==> src/rtl/rv_core_pkg.sv <==
// rtl/rv_core_pkg.sv - shared integer-core constants and register address type
package rv_core_pkg;

    localparam int XLEN_DEF  = 32;
    localparam int NREGS_DEF = 32;

    // Architectural index of the hardwired-zero register
    localparam int REG_ZERO  = 0;

    typedef logic [$clog2(NREGS_DEF)-1:0] reg_addr_t;

endpackage

==> src/rtl/reg_scoreboard.sv <==
// rtl/reg_scoreboard.sv - per-register busy tracking, issue hazard detection and wb_err
module reg_scoreboard
    import rv_core_pkg::*;
#(
    parameter int NREGS  = NREGS_DEF,
    parameter int NREAD  = 2,
    parameter int BYPASS = 1,
    parameter int AW     = $clog2(NREGS),
    parameter int CW     = $clog2(NREGS + 1)
) (
    input  logic                clk,
    input  logic                rst_n,
    input  logic [NREAD*AW-1:0] rd_addr,
    input  logic [NREAD-1:0]    rd_used,
    input  logic                wr_en,
    input  logic [AW-1:0]       wr_addr,
    input  logic                issue_valid,
    input  logic [AW-1:0]       issue_rd,
    output logic                stall,
    output logic                issue_fire,
    output logic [NREGS-1:0]    busy_vec,
    output logic [CW-1:0]       busy_count,
    output logic                wb_err
);

    localparam logic [AW-1:0] ZERO_ADDR = AW'(REG_ZERO);
    localparam bit            BYP       = (BYPASS != 0);

    logic [NREGS-1:0] busy;
    logic [NREGS-1:0] busy_next;
    logic [NREAD-1:0] rd_hazard;
    logic             waw_hazard;
    logic             wb_valid;
    logic             wb_err_set;

    // A write-back to x0 carries no architectural effect and never touches the scoreboard
    assign wb_valid = wr_en && (wr_addr != ZERO_ADDR);

    // Per-port RAW hazard; a same-cycle write-back only hides it when the bypass can deliver the data
    always_comb begin
        rd_hazard = '0;
        for (int i = 0; i < NREAD; i++) begin
            rd_hazard[i] = rd_used[i]
                        && (rd_addr[i*AW +: AW] != ZERO_ADDR)
                        && busy[rd_addr[i*AW +: AW]]
                        && !(BYP && wr_en && (wr_addr == rd_addr[i*AW +: AW]));
        end
    end

    // WAW hazard is relieved by the matching write-back regardless of bypass, since the new owner takes over
    always_comb begin
        waw_hazard = issue_valid
                  && (issue_rd != ZERO_ADDR)
                  && busy[issue_rd]
                  && !(wr_en && (wr_addr == issue_rd));
        stall      = issue_valid && ((|rd_hazard) || waw_hazard);
        issue_fire = issue_valid && !stall;
    end

    // Next busy state: write-back clears first, then issue sets, so a same-cycle re-issue keeps the bit
    always_comb begin
        busy_next  = busy;
        wb_err_set = 1'b0;
        if (wb_valid) begin
            wb_err_set         = !busy[wr_addr];
            busy_next[wr_addr] = 1'b0;
        end
        if (issue_fire && (issue_rd != ZERO_ADDR)) begin
            busy_next[issue_rd] = 1'b1;
        end
        busy_next[REG_ZERO] = 1'b0;
    end

    // Scoreboard and sticky error register; reset drops every in-flight destination
    always_ff @(posedge clk) begin
        if (!rst_n) begin
            busy   <= '0;
            wb_err <= 1'b0;
        end else begin
            busy <= busy_next;
            if (wb_err_set) begin
                wb_err <= 1'b1;
            end
        end
    end

    // Population count of outstanding destinations
    always_comb begin
        busy_count = '0;
        for (int i = 0; i < NREGS; i++) begin
            busy_count = busy_count + CW'(busy[i]);
        end
    end

    assign busy_vec = busy;

endmodule

==> src/rtl/regfile_scoreboard.sv <==
// rtl/regfile_scoreboard.sv - integer register file with bypassed read ports and issue scoreboard
module regfile_scoreboard
    import rv_core_pkg::*;
#(
    parameter int XLEN   = XLEN_DEF,
    parameter int NREGS  = NREGS_DEF,
    parameter int NREAD  = 2,
    parameter int BYPASS = 1,
    parameter int AW     = $clog2(NREGS),
    parameter int CW     = $clog2(NREGS + 1)
) (
    input  logic                  clk,
    input  logic                  rst_n,
    input  logic [NREAD*AW-1:0]   rd_addr,
    input  logic [NREAD-1:0]      rd_used,
    output logic [NREAD*XLEN-1:0] rd_data,
    input  logic                  wr_en,
    input  logic [AW-1:0]         wr_addr,
    input  logic [XLEN-1:0]       wr_data,
    input  logic                  issue_valid,
    input  logic [AW-1:0]         issue_rd,
    output logic                  stall,
    output logic                  issue_fire,
    output logic [NREGS-1:0]      busy_vec,
    output logic [CW-1:0]         busy_count,
    output logic                  wb_err
);

    localparam logic [AW-1:0] ZERO_ADDR = AW'(REG_ZERO);
    localparam bit            BYP       = (BYPASS != 0);

    logic [XLEN-1:0] storage [NREGS];

    // Register storage; x0 is never written so it stays zero after reset
    always_ff @(posedge clk) begin
        if (!rst_n) begin
            for (int r = 0; r < NREGS; r++) begin
                storage[r] <= '0;
            end
        end else if (wr_en && (wr_addr != ZERO_ADDR)) begin
            storage[wr_addr] <= wr_data;
        end
    end

    // Zero-latency read ports with optional forwarding of the in-flight write-back
    always_comb begin
        rd_data = '0;
        for (int i = 0; i < NREAD; i++) begin
            if (rd_addr[i*AW +: AW] == ZERO_ADDR) begin
                rd_data[i*XLEN +: XLEN] = '0;
            end else if (BYP && wr_en && (wr_addr == rd_addr[i*AW +: AW])) begin
                rd_data[i*XLEN +: XLEN] = wr_data;
            end else begin
                rd_data[i*XLEN +: XLEN] = storage[rd_addr[i*AW +: AW]];
            end
        end
    end

    reg_scoreboard #(
        .NREGS  (NREGS),
        .NREAD  (NREAD),
        .BYPASS (BYPASS),
        .AW     (AW),
        .CW     (CW)
    ) u_scoreboard (
        .clk         (clk),
        .rst_n       (rst_n),
        .rd_addr     (rd_addr),
        .rd_used     (rd_used),
        .wr_en       (wr_en),
        .wr_addr     (wr_addr),
        .issue_valid (issue_valid),
        .issue_rd    (issue_rd),
        .stall       (stall),
        .issue_fire  (issue_fire),
        .busy_vec    (busy_vec),
        .busy_count  (busy_count),
        .wb_err      (wb_err)
    );

endmodule
==> config.mk <==
export PLATFORM = asap7
export DESIGN_NAME = regfile_scoreboard
export DESIGN_NICKNAME = d
export VERILOG_FILES = /design/src/rtl/rv_core_pkg.sv /design/src/rtl/reg_scoreboard.sv /design/src/rtl/regfile_scoreboard.sv
export SDC_FILE = /design/constraint.sdc
export NUM_CORES = 2
export LEC_CHECK = 0
export ABC_CLOCK_PERIOD_IN_PS = 490
export BUFFER_PORTS_ARGS = -buffer_cell BUFx2_ASAP7_75t_R
export CAP_MARGIN = 15
export CORE_MARGIN = 0.75
export CORE_UTILIZATION = 35
export CORNER = BC
export CTS_CLUSTER_SIZE = 25
export DETAILED_ROUTE_END_ITERATION = 7
export PLACE_DENSITY_LB_ADDON = 0.15
export SYNTH_ARGS = -nofsm -noshare
export SYNTH_HDL_FRONTEND = slang
export SYNTH_SLANG_ARGS = --single-unit
==> constraint.sdc <==
# times in ps, capacitances in fF
create_clock -name clk -period 490 [get_ports clk]
set_input_delay 24.5 -clock clk [delete_from_list [all_inputs] [get_ports clk]]
set_output_delay 24.5 -clock clk [all_outputs]
set_load 0.5 [all_outputs]
==> flow_summary.ini <==
[outcome]
outcome = finished with violations
violations = slew limit, setup timing

[drt]
wl_m2_um = 13100
drtPass1Iterations = 6
final_antenna_net_count = 0
drt_iter0_markers = 2077
routed_wl_um = 34370
wire_per_inst_um = 4.487
drc = 0
route.m4.wl_um = 4496
vias = 75170
viasPerCell = 9.812
wl_m3_um = 16040

[layout]
nets = 7234
drive_gt1_share_pct = 26.62
antenna_cells = 0
area_delta_synth_final_pct = 3.418
fin_area_sq_um = 906.6
final_util_pct = 36.30

[cts]
cts_tree = done
clock_sinks = 1024
cts_root_buffer = BUFx16f
insertion_delay_ps = 81
clk_path_buf_depth = 3
cts_made_buffers = 58
clk_pin_slew_ps = 13
h-tree-depth = 2

[sta]
fmax_ghz = 1.565
setup_viol = 5
period_minus_slack_ps = 638.9
post-route-period-util_pct = 130.4
whs_ps = 13.74
finalHoldViolCount = 0
finClkSkew_ps = 4.323
drv_slew = 44
grt_setup_unrepaired = yes
relSlewSlack_pct = -14.66
worst_pin_slew_ps = 366.9
worst_slack_ps = -148.9

[yosys]
synth-xor-area-share_pct = 0.2561
synth_cells = 7371
synth_warnings = 1
synth_compound_area_share_pct = 32.14
yosysSeqAreaShare_pct = 34.06
ys_async_sr_fraction_pct = 0
syn_area_sq_um = 876.7
synthSimpleGateAreaFrac_pct = 21.01
synth_comb_area_leader = compound AO/OA/AOI/OAI gates
synthAdderAreaFrac_pct = 0.5804
yosys.cell_types.count = 40
synthFlopType = DFFHQNx1
avgSynthCellArea_sq_um = 0.1189
synth-seq-cells = 1024

[hold_path]
min_path_type = in -> reg
min_path_cells = 5

[global_route]
track_usage_pct = 14.75
grt_pass1_vias = 60690
globalRoute.totalOverflow = 0
grt_pass1_wl_um = 45460
grt_max_degree = 85

[floorplanning]
die_area_sq_mm = 0.002657
die_x_um = 51.55
fp.dieH_um = 51.55
fp-row-count = 185
ios = 163
initial_core_util_pct = 35.10
coreArea_sq_mm = 0.002498

[power_and_ir_drop]
leakagePower_uw = 0.6096
vdd_drop_max_v = 0.004053
power_density_mw_per_mm2 = 8281
fin_total_pwr_uw = 7508

[placed_design]
dp_hpwl_um = 19420
routabilityCongestion = 0.5932
postPlaceCellArea_sq_um = 864.2
post-place-ws_ps = -76.85
port_buffers = 160

[critical_path]
crit_required_ps = 466
crit_type = reg -> out
critPathArrivalTime_ps = 614
rr_worst_depth = 8
endpoint_kind = primary output
cp-start-kind = flip-flop
critPathMaxFanout = 2

[run]
drv_cap = 0
## metal layers
layer	vias to the layer above	part of all wire, %	track usage (%)
M7	-	0	0
M6	4	0.11	0.06065
M5	22	2.0	2.036
M4	485	13	5.279
M3	6087	47	29.29
M2	43310	38	35.18
M1	25260	-	-
## cells in the mapped netlist, types with 3 or more instances
master / count / share of area (%)
AO22x1: 869 / 13
MAJx2: 3 / 0.045
BUFx3: 39 / 0.39
XNOR2x2: 8 / 0.15
BUFx6f: 4 / 0.067
FAx1: 23 / 0.54
OA21x2: 138 / 1.6
AND2x2: 104 / 1.0
BUFx4f: 6 / 0.080
BUFx2: 731 / 6.1
INVx1: 1065 / 5.3
AO32x1: 52 / 0.69
NOR2x1: 35 / 0.35
AO21x1: 226 / 2.3
OR4x1: 6 / 0.070
AOI21x1: 3 / 0.040
OR2x2: 4 / 0.040
AND4x1: 7 / 0.081
OA211x2: 1021 / 14
DFFHQNx1: 1024 / 34
XOR2x2: 6 / 0.11
AOI221x1: 6 / 0.14
OR3x1: 558 / 5.6
AO221x1: 31 / 0.52
INVx2: 4 / 0.027
AND3x1: 381 / 3.8
NAND2x1: 990 / 9.9
AO32x2: 8 / 0.12
## worst paths after layout
kind / start / endpoint / slack [ps]
hold reg to reg: storage[10][14]$_SDFFCE_PN0P_ / storage[10][14]$_SDFFCE_PN0P_ / 48
setup / recovery: u_scoreboard.busy_vec[12]$_SDFF_PN0_ / busy_count[3] / -149
setup reg to reg: u_scoreboard.busy_vec[11]$_SDFF_PN0_ / u_scoreboard.busy_vec[16]$_SDFF_PN0_ / 223
hold / removal: wr_data[2] / storage[11][2]$_SDFFCE_PN0P_ / 14
## critical path: stages (launching register included)
cell and delay [ps]:
DFFHQNx1 45, FAx1 53, FAx1 55, FAx1 47, INVx1 15, FAx1 38, INVx1 13, FAx1 40
INVx1 14, FAx1 39, INVx1 13, FAx1 22, FAx1 29, FAx1 25, XNOR2x2 30, XNOR2x2 21
XNOR2x2 24, BUFx3 12
## kinds of logic (layout without fill, tap and decap cells)
family,Yosys count,count (layout)
AO/OA/AOI/OAI,2363,2363
XOR/XNOR,14,14
adder cells (fa/ha/maj),26,26
buffers and inverters,1849,1675
flip-flops,1024,1024
other,1,2
AND/OR/NAND/NOR,2094,2094
## layout by cell type (no fill, tap or decap), types with 3 or more instances in the layout
master	synthesis	final
AO32x2	8	8
AND2x2	104	104
BUFx2	731	302
NOR2x1	35	35
BUFx12	0	9
NAND2x1	990	990
OR2x2	4	4
BUFx24	0	55
XNOR2x2	8	8
INVx1	1065	1058
BUFx3	39	163
AND3x1	381	381
AOI221x1	6	6
BUFx4f	6	18
BUFx8	0	4
OR3x1	558	558
BUFx6f	4	43
INVx3	0	8
FAx1	23	23
OA21x2	138	138
AO21x1	226	226
XOR2x2	6	6
AND4x1	7	7
AO32x1	52	52
AO221x1	31	31
BUFx16f	0	5
DFFHQNx1	1024	1024
OA211x2	1021	1021
AOI21x1	3	3
MAJx2	3	3
AO22x1	869	869
INVx2	4	7
OR4x1	6	6
## state kept, by name, indices dropped and copies added, names as in the netlist
register and count:
u_scoreboard.busy_vec 31, storage 992, u_scoreboard.wb_err 1
## timing repair
| item | 4_1_cts | 5_1_grt |
|---|---|---|
| hold buffers | 141 | 0 |
| setup buffers | 2 | 2 |
| endpoints found under the hold margin | 1024 | 0 |
| resized for setup | 4 | 0 |
| setup endpoints to repair | 5 | 5 |
| pin swaps | 6 | 6 |
## through the flow
| stage | setup TNS, ps | std cells |
|---|---|---|
| 2_1_floorplan | -50.94 | 7372 |
| 3_3_place_gp | -161.8 | 7411 |
| 3_5_place_dp | -132.2 | 7411 |
| 4_1_cts | -573.3 | 7659 |
| 5_1_grt | -667.3 | 7661 |
| 6_report | -462.8 | 7661 |
## where the power goes
group          leakage, uW  switching [uW]  internal, uW
sequential           0.169            17.1          3180
combinational        0.409             704           516
clock               0.0314            1240          1850
## cell type report
cell class,count,area [sq um]
fillers,12220,1591
multi-input cells,4497,473.2
flip-flops and latches,1024,298.6
inverters,1069,46.98
repair buffers,501,42.44
clock buffers,98,30.66
well taps,463,13.50
clock inverters,7,1.137
tie cells,2,0.08748
Power figures use the tool's default switching activity.
